**src/rtl/mem_arb_pkg.sv**
```systemverilog
// Shared types and helpers for mem_arbiter and its grant picker.
// MEM_ARB_RR_EN (used in mem_arb_pick) selects round-robin instead of LS priority.
package mem_arb_pkg;

  typedef enum logic [1:0] {OWN_NONE, OWN_IF, OWN_LS} owner_e;

  localparam int unsigned MAX_BURST_DEF = 4;

  // Word index is computed at a fixed wide width and narrowed by the caller.
  localparam int unsigned IDX_W = 64;

  localparam int unsigned GNT_IF = 0;
  localparam int unsigned GNT_LS = 1;

  function automatic logic [IDX_W-1:0] word_index(input logic [IDX_W-1:0] addr);
    return addr >> 2;
  endfunction

endpackage

```
**src/rtl/mem_arb_pick.sv**
```systemverilog
// Combinational grant selection for mem_arbiter; one-hot grant (GNT_IF / GNT_LS).
// MEM_ARB_RR_EN defined: round-robin on contention; otherwise LS priority with burst limit.
module mem_arb_pick
  import mem_arb_pkg::*;
#(
  parameter int unsigned MAX_BURST = MAX_BURST_DEF,
  parameter int unsigned CNT_W     = 3
) (
  input  logic             if_valid,
  input  logic             ls_valid,
  input  owner_e           last_grant,
  input  logic [CNT_W-1:0] burst_cnt,
  output logic [1:0]       grant
);

  always_comb begin
    grant = '0;
    if (if_valid && ls_valid) begin
`ifdef MEM_ARB_RR_EN
      if (last_grant == OWN_LS) grant[GNT_IF] = 1'b1;
      else                      grant[GNT_LS] = 1'b1;
`else
      if (burst_cnt == CNT_W'(MAX_BURST)) grant[GNT_IF] = 1'b1;
      else                                grant[GNT_LS] = 1'b1;
`endif
    end else if (ls_valid) begin
      grant[GNT_LS] = 1'b1;
    end else if (if_valid) begin
      grant[GNT_IF] = 1'b1;
    end
  end

`ifdef MEM_ARB_RR_EN
  logic unused_burst;
  assign unused_burst = ^burst_cnt;
`else
  logic unused_last;
  assign unused_last = ^last_grant;
`endif

endmodule

```
**src/rtl/mem_arbiter.sv**
```systemverilog
// Two-requester (fetch / load-store) arbiter in front of a single-port registered memory.
// Arbitration policy chosen by MEM_ARB_RR_EN inside mem_arb_pick.
module mem_arbiter
  import mem_arb_pkg::*;
#(
  parameter int unsigned ADDRWIDTH = 32,
  parameter int unsigned BUSWIDTH  = 32,
  parameter int unsigned RAMDEPTH  = 1024,
  parameter int unsigned MAX_BURST = MAX_BURST_DEF
) (
  input  logic                 clk,
  input  logic                 cpu_rst,

  input  logic                 if_req_valid,
  input  logic [ADDRWIDTH-1:0] if_req_addr,
  output logic                 if_req_ready,
  output logic                 if_rsp_valid,
  output logic [BUSWIDTH-1:0]  if_rsp_data,
  output logic                 if_rsp_err,

  input  logic                 ls_req_valid,
  input  logic                 ls_req_we,
  input  logic [ADDRWIDTH-1:0] ls_req_addr,
  input  logic [BUSWIDTH-1:0]  ls_req_wdata,
  output logic                 ls_req_ready,
  output logic                 ls_rsp_valid,
  output logic [BUSWIDTH-1:0]  ls_rsp_data,
  output logic                 ls_rsp_err,

  output logic [ADDRWIDTH-1:0] mem_rd_addr,
  output logic [ADDRWIDTH-1:0] mem_wr_addr,
  output logic [BUSWIDTH-1:0]  mem_wr_data,
  output logic                 mem_wren,
  input  logic [BUSWIDTH-1:0]  mem_rd_data
);

  localparam int unsigned CNT_W = $clog2(MAX_BURST + 1);

  owner_e               rsp_owner;
  logic                 rsp_err;
  logic                 rsp_is_store;
  owner_e               last_grant;
  logic [CNT_W-1:0]     burst_cnt;
  logic [CNT_W-1:0]     burst_nxt;
  logic [ADDRWIDTH-1:0] rd_addr_q;

  logic [IDX_W-1:0]     if_idx_w;
  logic [IDX_W-1:0]     ls_idx_w;
  logic [ADDRWIDTH-1:0] if_idx;
  logic [ADDRWIDTH-1:0] ls_idx;
  logic                 if_err;
  logic                 ls_err;

  logic                 if_cand;
  logic                 ls_cand;
  logic [1:0]           grant;
  logic                 grant_if;
  logic                 grant_ls;
  logic                 if_rd_go;
  logic                 ls_rd_go;

  always_comb begin
    if_idx_w = word_index(IDX_W'(if_req_addr));
    ls_idx_w = word_index(IDX_W'(ls_req_addr));
    if_err   = (if_req_addr[1:0] != 2'b00) || (if_idx_w >= IDX_W'(RAMDEPTH));
    ls_err   = (ls_req_addr[1:0] != 2'b00) || (ls_idx_w >= IDX_W'(RAMDEPTH));
    if_idx   = ADDRWIDTH'(if_idx_w);
    ls_idx   = ADDRWIDTH'(ls_idx_w);
  end

  // No grant can be issued while reset is held, so ready reads 0 throughout reset.
  assign if_cand = if_req_valid && !cpu_rst;
  assign ls_cand = ls_req_valid && !cpu_rst;

  mem_arb_pick #(
    .MAX_BURST (MAX_BURST),
    .CNT_W     (CNT_W)
  ) u_pick (
    .if_valid   (if_cand),
    .ls_valid   (ls_cand),
    .last_grant (last_grant),
    .burst_cnt  (burst_cnt),
    .grant      (grant)
  );

  assign grant_if     = grant[GNT_IF];
  assign grant_ls     = grant[GNT_LS];
  assign if_req_ready = grant_if;
  assign ls_req_ready = grant_ls;

  always_comb begin
    if_rd_go    = grant_if && !if_err;
    ls_rd_go    = grant_ls && !ls_req_we && !ls_err;
    mem_wren    = grant_ls && ls_req_we && !ls_err;
    mem_rd_addr = rd_addr_q;
    if (if_rd_go)      mem_rd_addr = if_idx;
    else if (ls_rd_go) mem_rd_addr = ls_idx;
    mem_wr_addr = mem_wren ? ls_idx : '0;
    mem_wr_data = mem_wren ? ls_req_wdata : '0;
  end

  always_comb begin
    burst_nxt = burst_cnt;
    if (!if_req_valid || grant_if) begin
      burst_nxt = '0;
    end else if (grant_ls && (burst_cnt != CNT_W'(MAX_BURST))) begin
      burst_nxt = burst_cnt + CNT_W'(1);
    end
  end

  always_ff @(posedge clk or posedge cpu_rst) begin
    if (cpu_rst) begin
      rsp_owner    <= OWN_NONE;
      rsp_err      <= 1'b0;
      rsp_is_store <= 1'b0;
      last_grant   <= OWN_IF;
      burst_cnt    <= '0;
      rd_addr_q    <= '0;
    end else begin
      rd_addr_q    <= mem_rd_addr;
      burst_cnt    <= burst_nxt;
      rsp_is_store <= grant_ls && ls_req_we;
      if (grant_if) begin
        rsp_owner  <= OWN_IF;
        rsp_err    <= if_err;
        last_grant <= OWN_IF;
      end else if (grant_ls) begin
        rsp_owner  <= OWN_LS;
        rsp_err    <= ls_err;
        last_grant <= OWN_LS;
      end else begin
        rsp_owner  <= OWN_NONE;
        rsp_err    <= 1'b0;
      end
    end
  end

  always_comb begin
    if_rsp_valid = (rsp_owner == OWN_IF);
    ls_rsp_valid = (rsp_owner == OWN_LS);
    if_rsp_err   = if_rsp_valid && rsp_err;
    ls_rsp_err   = ls_rsp_valid && rsp_err;
    if_rsp_data  = (if_rsp_valid && !rsp_err) ? mem_rd_data : '0;
    ls_rsp_data  = (ls_rsp_valid && !rsp_err && !rsp_is_store) ? mem_rd_data : '0;
  end

endmodule

```
**config.mk**
```make
export PLATFORM = ihp-sg13g2
export DESIGN_NAME = mem_arbiter
export DESIGN_NICKNAME = d
export VERILOG_FILES = /design/src/rtl/mem_arb_pkg.sv /design/src/rtl/mem_arb_pick.sv /design/src/rtl/mem_arbiter.sv
export SDC_FILE = /design/constraint.sdc
export NUM_CORES = 1
export LEC_CHECK = 0
export BUFFER_PORTS_ARGS = -buffer_cell sg13g2_buf_4
export CAP_MARGIN = 15
export CORE_MARGIN = 20
export CORE_UTILIZATION = 40
export DETAILED_ROUTE_END_ITERATION = 7
export GPL_TIMING_DRIVEN = 0
export HOLD_SLACK_MARGIN = 0.08
export MAX_ROUTING_LAYER = Metal4
export PLACE_DENSITY = 0.92
export SYNTH_ARGS = -nofsm -noshare
export SYNTH_HDL_FRONTEND = slang
export SYNTH_SLANG_ARGS = --single-unit
```
**constraint.sdc**
```tcl
create_clock -name clk -period 4.8 [get_ports clk]
set_input_delay 0.96 -clock clk [delete_from_list [all_inputs] [get_ports clk]]
set_output_delay 0.96 -clock clk [all_outputs]
set_load 0.01 [all_outputs]
```
After elaboration in Yosys (flattened, before gate mapping):

Index checks and enable logic that the tools add are counted.

* equality and inequality tests: 4
* magnitude comparators: 2
* add/sub/neg operators: 1
* multiplexer cells: 18
* reduce and logical (&&, ||, !) cells: 27

Operators with widths (count)
* $mux 32: 5
* $ge 30x11->1 const B: 2
* $mux 30: 1
* $logic_and 1x1->1: 14
* $logic_not 1->1: 7
* $mux 1: 7
* $mux 2: 3
* $mux 3: 2
* $reduce_bool 2->1: 3
* $add 3x1->3 const B: 1
* $eq 3x3->1 const B: 1
* $logic_or 1x1->1: 3
* $ne 3x3->1 const B: 1
* $eq 2x1->1 const B: 1
* $eq 2x2->1 const B: 1

* bits of input ports: 133
* output and inout bits: 167
* bits in registers: 39

Longest topological paths before layout:

Gate-level depths: netlist (run 1).

* depth after elaboration: 9
* depth in mapped cells: 6
* mapped depth without buffers: 5

Modules after synthesis:

From an unflattened synthesis (run 1), not the netlist that was laid out.

* cells, all modules: 284
* area total of the unflattened synthesis: 4458.0 µm²

Modules (own cells, without submodules)
* mem_arbiter: cells each 278, seq. area each 2008.5 µm², area an instance 4405.4 µm², instances 1
* mem_arb_pick: cells each 6, seq. area each 0.0 µm², area an instance 52.6 µm², instances 1

Worst setup path after synthesis (run 1):

Ideal clock, no wire load.

* path type: input -> output
* start: in cpu_rst
* end: out mem_rd_addr[0]
* required time: 3840 ps
* arrival: 2299 ps
* stages: 5
* path slack: 1541 ps
* buffers on the path: 1
* cells stage by stage: inv_1 nand2_1 nor4_1 buf_2 mux2_1

* word-level cells in the longest chain between the ends: 8
* elaborated cells between the ends (all ways): 13
* those cells by class: mux: 6; reduce/logical: 7

Ends and longest elaborated chain
* start: declaration: line mem_arbiter.sv:12 `input logic cpu_rst,`
* $logic_not 1->1 (no source line) (*)
* $logic_and 1x1->1 (on tied branches): line mem_arbiter.sv:73, mem_arbiter.sv:72
* $mux 1 / $logic_and 1x1->1 (equally long branches): line mem_arb_pick.sv:26, mem_arb_pick.sv:18
* $mux 2 (*): line mem_arb_pick.sv:18 `if (if_valid && ls_valid) begin`
* $logic_and 1x1->1 (2 in series): line mem_arbiter.sv:93 `ls_rd_go = grant_ls && !ls_req_we && !ls_err;`
* $mux 32: line mem_arbiter.sv:97 `else if (ls_rd_go) mem_rd_addr = ls_idx;`
* $mux 32 (*): line mem_arbiter.sv:96 `if (if_rd_go) mem_rd_addr = if_idx;`
* end: declaration: line mem_arbiter.sv:30 `output logic [ADDRWIDTH-1:0] mem_rd_addr,`

Mark *: on every way between the ends. The rest lies on a longest branch, timed or not.

Worst setup path in the final report (run 1):

* start: in ls_req_addr[31]
* end: out mem_wr_addr[5]

* word-level cells in the longest chain between the ends: 5

Ends and longest elaborated chain
* start: declaration: line mem_arbiter.sv:23 `input logic [ADDRWIDTH-1:0] ls_req_addr,`
* $ge 30x11->1: line mem_arbiter.sv:66 `ls_err = (ls_req_addr[1:0] != 2'b00) || (ls_idx_w >= IDX_W'(RAMDEPTH));`
* $logic_or 1x1->1: line mem_arbiter.sv:66
* $logic_not 1->1: line mem_arbiter.sv:94 `mem_wren = grant_ls && ls_req_we && !ls_err;`
* $logic_and 1x1->1: line mem_arbiter.sv:94
* $mux 30: line mem_arbiter.sv:98 `mem_wr_addr = mem_wren ? ls_idx : '0;`
* end: declaration: line mem_arbiter.sv:31 `output logic [ADDRWIDTH-1:0] mem_wr_addr,`

No other way between the ends.

==> run_results.csv, run 1 <==
group,metric,value,unit
die,core,10190,um^2
setup_path,crit_path_start,"ls_req_addr[31]",
setup_path,cp-start-kind,"primary input",
final_layout,regArea,1911,um^2
global_route,grt_usage,17.31,%
power,p_leak,191.9,nW
clocking,ctsResizeCount,0,
detailed_routing,first_iter_violations,212,
synthesis,synth_top_area_share,44.06,%
detailed_routing,wire_per_inst,31.67,um
detailed_routing,dr.pass1.iters,4,
global_route,antenna_found_initial,0,
synthesis,yosys-top-cells-area,"dfrbpq_1 44%, and2_1 28%, mux2_1 8.4%",
placed_design,routabilityCongestion,0.8425,
clocking,root_buffer,"buf_4",
sta,fin_skew,7.699,ps
placed_design,dpl.cell_count,602,
status,outcome,"completed",
final_layout,fin_nets,746,
synthesis,synth.distinct_cells,21,
sta,finalSetupViolCount,0,
detailed_routing,drc_errors,0,
synthesis,synth_largest_area_cell,"dfrbpq_1",
setup_path,r2r_cells,7,
setup_path,rr_endpoint,"rd_addr_q[0]",
clocking,hold_buffers,0,
final_layout,area_delta_synth_final,102.7,%
flow_run,drv_cap,0,
die,die_height,144.1,um
clocking,cts_tree,"built",
sta,worst_pin_slew,409.5,ps
detailed_routing,route.metal3.wl,8939,um
clocking,cts_buffer_depth,2,
die,well_tap_count,0,
clocking,cts_num_sinks,39,
detailed_routing,dr_total_vias,2977,
min_path,hold_class,"reg -> reg",
sta,drv_slew,0,
power,power_density,79.80,nW/um^2
clocking,clock_latency,220,ps
final_layout,antenna_cells,0,
sta,slew_headroom,83.67,%
sta,hold_viol,0,
final_layout,final.fill_count,379,
global_route,grt_pass1_wl,27330,um
die,die_width,144.1,um
synthesis,syn_avg_cell_area,15.27,um^2
placed_design,port_buffers,277,
final_layout,final_area,8791,um^2
sta,fin_crit_sh,70.73,%
setup_path,cp_data_arrival_time,2440,ps
sta,holdWs,277.1,ps
placed_design,placed_cell_area,8655,um^2
power,total_power,0.7015,mW
setup_path,crit_type,"in -> out",
clocking,cts_buffers,9,
sta,fmax,0.2945,GHz
global_route,grt_pass1_vias,3127,
final_layout,multiInputGateArea,2048,um^2
detailed_routing,ant_nets,0,
synthesis,yosysWarningCount,1,
die,start_util,42.56,%
global_route,gr-total-overflow,0,
setup_path,end_kind,"primary output",
synthesis,ys_seq_elements,39,
final_layout,fin_cells,612,
detailed_routing,wl_metal4,512,um
placed_design,dp_hpwl,17480,um
synthesis,synthFlopType,"dfrbpq_1",
detailed_routing,wl_metal2,9928,um
die,die-area,20770,um^2
power,ir_drop,0.001631,V
setup_path,worst-path-max-fanout,8,
clocking,h-tree-depth,3,
detailed_routing,vias_per_cell,4.864,
clocking,clk_pin_slew,40,ps
detailed_routing,wl,19380,um
setup_path,worstPathRequired,3840,ps
die,rows,26,
global_route,grt_max_degree,9,
sta,rsz0062_at_grt,"no",
sta,drv_fanout,0,
synthesis,yosysMostFrequentCell,"and2_1",
synthesis,synth_seq_area_share,44.06,%
synthesis,yosys-top-cells-count,"132 x and2_1, 39 x dfrbpq_1, 31 x buf_1",
sta,period_needed,3395,ps
setup_path,r2r_slack,3170,ps
die,ios,300,
synthesis,syn_area,4336,um^2
clocking,postCtsSetupRepairBufs,0,
final_layout,layout-drive-gt1-share,48.20,%
synthesis,syn_inst,284,
sta,setup_tns,0,ps
setup_path,rr_startpoint,"burst_cnt[1]",
setup_path,cp-endpoint,"mem_wr_addr[5]",
registers in the layout, summed over array words and instances, names as in the netlist:
register / cells
burst_cnt: 3
rd_addr_q: 32
rsp_err: 1
rsp_is_store: 1
rsp_owner: 2
critical path, stage by stage:
cell and delay, ps:
buf_4 60, nor4_1 180, nand4_1 170, or2_1 160
nor3_2 330, buf_8 170, buf_1 160, and2_1 140
buf_4 100
stage by stage:
step	utilization (%)	setup slack [ps]
floorplan	-	1541
global placement	83.51	1099
detailed placement	84.94	1400
CTS	86.27	1399
global route	86.27	1307
finish	86.27	1405
metal layers:
metal   share of wire, %  up-vias  global-route usage, %
Metal4               2.6        0                      0
Metal1                 -     1551                      -
Metal5                 0        -                      -
Metal2                51     1357                  31.26
Metal3                46       69                  19.86
how the worst min path moves through the flow:
| stage | from | end | cells after the start |
|---|---|---|---|
| final | rd_addr_q[11] | rd_addr_q[11] | 1 |
| after floorplan | rd_addr_q[10] | rd_addr_q[10] | 1 |
| after global routing | rd_addr_q[15] | rd_addr_q[15] | 1 |
| after detailed placement | rd_addr_q[15] | rd_addr_q[15] | 1 |
| after CTS | rd_addr_q[15] | rd_addr_q[15] | 1 |
| after global placement | rd_addr_q[26] | rd_addr_q[26] | 1 |
cell families after synthesis:
group | after synthesis | synth area share (%)
compound gates | 8 | 1.756
simple gates | 173 | 37.11
buf+inv | 43 | 8.536
other cells | 1 | 0.1674
flops | 39 | 44.06
mux | 20 | 8.368
layout make-up:
class                   instances  share of cell area [%]
repair buffers                297                   47.39
multi-input cells             201                   23.30
clock inverters                 1                 0.06192
tie cells                      22                   1.816
flip-flops and latches         39                   21.73
plain buffers                  37                   3.839
inverters                       6                  0.3715
clock buffers                   9                   1.486
placed cells by master (no fill, tap or decap), drive strengths merged, types with 2 or more instances in the layout:
cell    synthesis  final
inv             6      7
mux2           20     20
tielo           1     22
and2          132    132
nor2b           7      7
nand4           2      2
dfrbpq         39     39
buf            37    343
nor4           12     12
or2             2      2
o21ai           5      5
a22oi           2      2
nand2b          5      5
nand2           5      5
nor2            6      6
power by group:
group          internal [mW]  switching, mW
registers              0.441        0.00161
clock network         0.0693         0.0704
logic                 0.0768         0.0420
No activity file was read; power rests on OpenSTA's default activity.
==> run 2: changes to the inputs <==
--- a/config.mk
+++ b/config.mk
@@ -8,12 +8,12 @@
 export BUFFER_PORTS_ARGS = -buffer_cell sg13g2_buf_4
 export CAP_MARGIN = 15
 export CORE_MARGIN = 20
-export CORE_UTILIZATION = 40
+export CORE_UTILIZATION = 33
 export DETAILED_ROUTE_END_ITERATION = 7
 export GPL_TIMING_DRIVEN = 0
 export HOLD_SLACK_MARGIN = 0.08
 export MAX_ROUTING_LAYER = Metal4
-export PLACE_DENSITY = 0.92
+export PLACE_DENSITY = 0.82
 export SYNTH_ARGS = -nofsm -noshare
 export SYNTH_HDL_FRONTEND = slang
 export SYNTH_SLANG_ARGS = --single-unit
==> constraint.sdc (replaced) <==
create_clock -name clk -period 3.1 [get_ports clk]
set_input_delay 0.62 -clock clk [delete_from_list [all_inputs] [get_ports clk]]
set_output_delay 0.62 -clock clk [all_outputs]
set_load 0.01 [all_outputs]
==> run 2 against run 1 <==
  * Hold slack worse by 2.0 ps
  * Core utilization is 16 points lower
  * Power is 54% higher
  * Design area stayed put
  * Critical path depth is 1 lower
  * Register-to-register slack worse by 1700 ps
  * Via count is 5.0% lower
  * Final cell count stayed put
  * Global-route usage is 3.2 points lower
  * Critical path type unchanged
  * Critical endpoint is now mem_rd_addr[3]
  * Highest routed layer unchanged
==> run_results.csv, run 2 (same netlist as run 1, synthesis figures left out) <==
group,metric,value,unit
final_layout,area_delta_synth_final,102.7,%
detailed_routing,wire_per_inst,29.91,um
flow_run,drv_cap,0,
final_layout,layout_commonest_cell,"buf_4",
sta,finalSetupViolCount,0,
global_route,grt_pass1_vias,3177,
min_path,min_from,"rd_addr_q[21]",
setup_path,crit_path_start,"if_req_addr[24]",
final_layout,final_util,70.20,%
placed_design,placed_cell_area,8655,um^2
sta,fin_skew,4.030,ps
placed_design,dp_hpwl,16740,um
detailed_routing,drc_errors,0,
detailed_routing,first_iter_violations,81,
clocking,h-tree-depth,3,
placed_design,preCtsSetupSlack,394.3,ps
power,p_leak,331.9,nW
sta,fmax,0.3741,GHz
die,rows,29,
clocking,ctsResizeCount,0,
detailed_routing,ant_nets,0,
die,start_util,34.63,%
sta,setup_tns,0,ps
final_layout,largest_reg_flops,32,
detailed_routing,vias_per_cell,4.619,
setup_path,worst-path-max-fanout,8,
final_layout,fin_nets,746,
detailed_routing,dr_total_vias,2827,
final_layout,final_area,8791,um^2
clocking,cts_buffer_depth,2,
clocking,cts_buffers,9,
power,total_power,1.080,mW
final_layout,most-common-layout-cells,"286 x buf_4, 132 x and2_1, 51 x buf_1, 39 x dfrbpq_1, 22 x tielo",
clocking,cts_num_sinks,39,
clocking,postCtsSetupRepairBufs,0,
die,die-area,23910,um^2
placed_design,routabilityCongestion,0.8251,
power,ir_drop,0.002897,V
global_route,grt_usage,14.16,%
setup_path,crit_type,"in -> out",
sta,slew_headroom,84.57,%
setup_path,path_buf_inv,4,
global_route,grt_max_degree,9,
die,die_width,154.6,um
placed_design,port_buffers,277,
sta,rsz0062_at_grt,"no",
setup_path,r2r_slack,1510,ps
global_route,antenna_found_initial,0,
setup_path,rr_startpoint,"burst_cnt[0]",
final_layout,antenna_cells,0,
final_layout,top_register,"rd_addr_q",
clocking,clk_pin_slew,40,ps
min_path,hold_class,"reg -> reg",
sta,worst_pin_slew,386.8,ps
setup_path,cp-start-kind,"primary input",
global_route,gr-total-overflow,0,
sta,drv_slew,0,
status,outcome,"completed",
die,ios,300,
clocking,cts_tree,"built",
setup_path,cp_data_arrival_time,2050,ps
final_layout,layout-drive-gt1-share,48.20,%
setup_path,worstPathRequired,2480,ps
setup_path,end_kind,"primary output",
clocking,clock_latency,220,ps
die,core,12520,um^2
detailed_routing,wl,18310,um
detailed_routing,dr.pass1.iters,4,
global_route,grt_pass1_wl,26040,um
setup_path,crit_chain,"buf_4 > nor4_1 > nand4_1 > nor4_1 > buf_2 > buf_1 > mux2_1 > buf_4",
setup_path,max_stage_delay,250,ps
sta,period_needed,2673,ps
die,die_height,154.6,um
clocking,root_buffer,"buf_4",
setup_path,cp_slowest_cell,"nor4_1",
sta,fin_ws,426.7,ps
power,power_density,122.8,nW/um^2
die,well_tap_count,0,
final_layout,top_regs,"rd_addr_q: 32 flops, burst_cnt: 3 flops, rsp_owner: 2 flops",
setup_path,crit_family,"simple AND/OR/NAND/NOR gates",
sta,hold_viol,0,
clocking,hold_buffers,0,
sta,fin_crit_sh,86.23,%
sta,drv_fanout,0,
[run 2: cell counts in the layout (fill, tap and decap cells not counted)]
No cell type changed its count.
[run 2: through the flow]
step,cells,hold slack (ps)
after CTS,612,278.6
after global routing,612,284.6
final,612,275.1
after global placement,582,265.8
after detailed placement,602,265.4
after floorplan,305,278.1
[run 2: final cells by class]
type / count / area, um^2
Timing Repair Buffer: 297 / 4166
Multi-Input combinational cell: 201 / 2048
Sequential cell: 39 / 1911
Inverter: 6 / 32.66
Clock buffer: 9 / 130.6
Buffer: 37 / 337.5
Fill cell: 592 / 3732
Tie cell: 22 / 159.7
Clock inverter: 1 / 5.443
[run 2: metal layers]
layer   track usage, %  up-vias  wire length (um)
Metal5               -        -                 0
Metal2           23.07     1266              8817
Metal1               -     1552                 -
Metal3           18.15        9              9382
Metal4               0        0               106
[run 2: final timing paths]
path	cells past startpoint	to
max in group asynchronous	4	rsp_err
hold / removal	1	rd_addr_q[21]
hold reg to reg	1	rd_addr_q[21]
setup / recovery	8	mem_rd_addr[3]
min in group asynchronous	3	rd_addr_q[29]
setup reg to reg	7	rd_addr_q[3]
[run 2: where the power goes]
group	total, mW	switching, mW	internal (mW)
Clock	0.212	0.105	0.107
Combinational	0.182	0.0631	0.119
Sequential	0.686	0.00224	0.683
Total	1.08	0.170	0.909
==> run 3: changes to the inputs <==
--- a/config.mk
+++ b/config.mk
@@ -7,7 +7,7 @@
 export LEC_CHECK = 0
 export BUFFER_PORTS_ARGS = -buffer_cell sg13g2_buf_4
 export CAP_MARGIN = 15
-export CORE_MARGIN = 20
+export CORE_MARGIN = 18
 export CORE_UTILIZATION = 33
 export DETAILED_ROUTE_END_ITERATION = 7
 export GPL_TIMING_DRIVEN = 0
==> run 3 against run 2 <==
  * Final cell count up 0.16%
  * Design area about the same
  * Die area down 5.1%
  * Critical path depth up 2
  * Flip-flop and latch count unchanged
  * Largest power group unchanged
  * Highest routed layer unchanged
==> run_results.csv, run 3 (same netlist as run 1, synthesis figures left out) <==
group,metric,value,unit
clocking,cts_tree,"built",
power,pwr-share-clk,19.8,%
sta,finalSetupViolCount,0,
global_route,grt_pass1_vias,3157,
setup_path,path_common_cell,"buf_1",
sta,hold_viol,0,
detailed_routing,drc_errors,0,
final_layout,area_delta_synth_final,102.9,%
setup_path,max_stage_delay,230,ps
placed_design,dpl.cell_count,603,
die,ios,300,
detailed_routing,dr_total_vias,2838,
power,p_leak,355.4,nW
clocking,clock_latency,220,ps
clocking,root_buffer,"buf_4",
final_layout,layout-drive-gt1-share,48.12,%
setup_path,crit_chain,"buf_4 > inv_1 > buf_1 > buf_1 > nand2_1 > nor4_1 > buf_2 > buf_1 > mux2_1 > buf_4",
sta,slew_headroom,85.25,%
final_layout,top_regs,"rd_addr_q: 32 flops, burst_cnt: 3 flops, rsp_owner: 2 flops",
final_layout,fin_cells,613,
detailed_routing,wl_metal4,74,um
placed_design,dp_hpwl,16230,um
clocking,postCtsSetupRepairBufs,0,
final_layout,antenna_cells,0,
final_layout,largest_reg_flops,32,
power,total_power,1.081,mW
setup_path,crit_type,"in -> out",
sta,drv_fanout,0,
final_layout,most-common-layout-cells,"286 x buf_4, 132 x and2_1, 52 x buf_1, 39 x dfrbpq_1, 22 x tielo",
final_layout,layout_commonest_cell,"buf_4",
die,die_height,150.6,um
setup_path,cp_slowest_cell,"buf_1",
detailed_routing,dr.pass1.iters,4,
clocking,ctsResizeCount,0,
global_route,grt_max_degree,9,
power,swShare,15.88,%
sta,holdWs,273.5,ps
setup_path,crit_family,"buffers and inverters",
status,outcome,"completed",
global_route,grt_usage,13.92,%
clocking,cts_buffer_depth,2,
setup_path,worstPathRequired,2480,ps
power,comb_power_share,16.8,%
die,rows,30,
power,power_frac_seq,63.4,%
die,well_tap_count,0,
sta,fmax,0.3698,GHz
min_path,hold_class,"reg -> reg",
sta,setup_tns,0,ps
global_route,gr-total-overflow,0,
clocking,clk_pin_slew,40,ps
final_layout,final_area,8798,um^2
die,die-area,22690,um^2
die,start_util,33.47,%
sta,worst_pin_slew,369.7,ps
flow_run,drv_cap,0,
detailed_routing,wire_per_inst,28.93,um
sta,fin_crit_sh,87.22,%
detailed_routing,route.metal3.wl,8924,um
sta,drv_slew,0,
placed_design,port_buffers,277,
global_route,antenna_found_initial,0,
power,p_int,0.9094,mW
setup_path,worst-path-max-fanout,8,
die,die_width,150.6,um
power,power_density,122.9,nW/um^2
setup_path,cp-start-kind,"primary input",
power,ir_drop,0.002241,V
detailed_routing,wl,17730,um
setup_path,path_buf_inv,7,
setup_path,cp_data_arrival_time,2080,ps
clocking,h-tree-depth,3,
clocking,cts_num_sinks,39,
die,core,12950,um^2
detailed_routing,vias_per_cell,4.630,
final_layout,top_register,"rd_addr_q",
placed_design,placed_cell_area,8662,um^2
sta,fin_skew,4.429,ps
power,p_sw,0.1717,mW
sta,rsz0062_at_grt,"no",
clocking,cts_buffers,9,
global_route,grt_pass1_wl,24740,um
placed_design,routabilityCongestion,0.8256,
clocking,hold_buffers,0,
setup_path,end_kind,"primary output",
detailed_routing,first_iter_violations,121,
detailed_routing,wl_metal2,8733,um
final_layout,fin_nets,747,
detailed_routing,ant_nets,0,
sta,period_needed,2704,ps
==> run 3: cell types whose count changed in the layout (fill, tap and decap cells not counted), sizes merged <==
cell  before  now
buf      343  344
==> run 3: worst paths after layout <==
kind	to	depth (start not counted)	from	slack [ps]
max	mem_rd_addr[9]	10	cpu_rst	400
min	rd_addr_q[30]	1	rd_addr_q[30]	270
max reg2reg	rd_addr_q[1]	7	burst_cnt[0]	1520
min reg2reg	rd_addr_q[30]	1	rd_addr_q[30]	270
max in group asynchronous	rd_addr_q[14]	5	cpu_rst	1780
min in group asynchronous	rd_addr_q[8]	3	cpu_rst	810
==> run 3: layout make-up <==
type / instances / area, um^2
tie: 22 / 159.7
clock buffer: 9 / 130.6
sequential: 39 / 1911
clock inverter: 1 / 5.443
fill: 645 / 4157
buffer: 37 / 337.5
inverter: 6 / 32.66
multi-input combinational: 201 / 2048
timing repair buffer: 298 / 4173
==> run 3: stage by stage <==
step / setup WS (ps) / utilization, %
after floorplan: 520.9 / -
after global placement: 74.32 / 65.69
after detailed placement: 365.7 / 66.86
after CTS: 357.8 / 67.91
after global routing: 218.3 / 67.91
final: 396.1 / 67.91
==> run 3: power groups by stage <==
stage	Sequential, mW	Combinational, mW	Clock [mW]
6_report	0.686	0.182	0.214
5_1_grt	0.685	0.195	0.243
4_1_cts	0.685	0.180	0.221
3_5_place_dp	0.694	0.180	0
3_3_place_gp	0.694	0.172	0
2_1_floorplan	0.693	0.0448	0
==> run 3: layer usage <==
metal   track usage [%]  share of wire [%]
Metal3            17.50                 50
Metal4                0               0.42
Metal5                -                  0
Metal2            23.21                 49
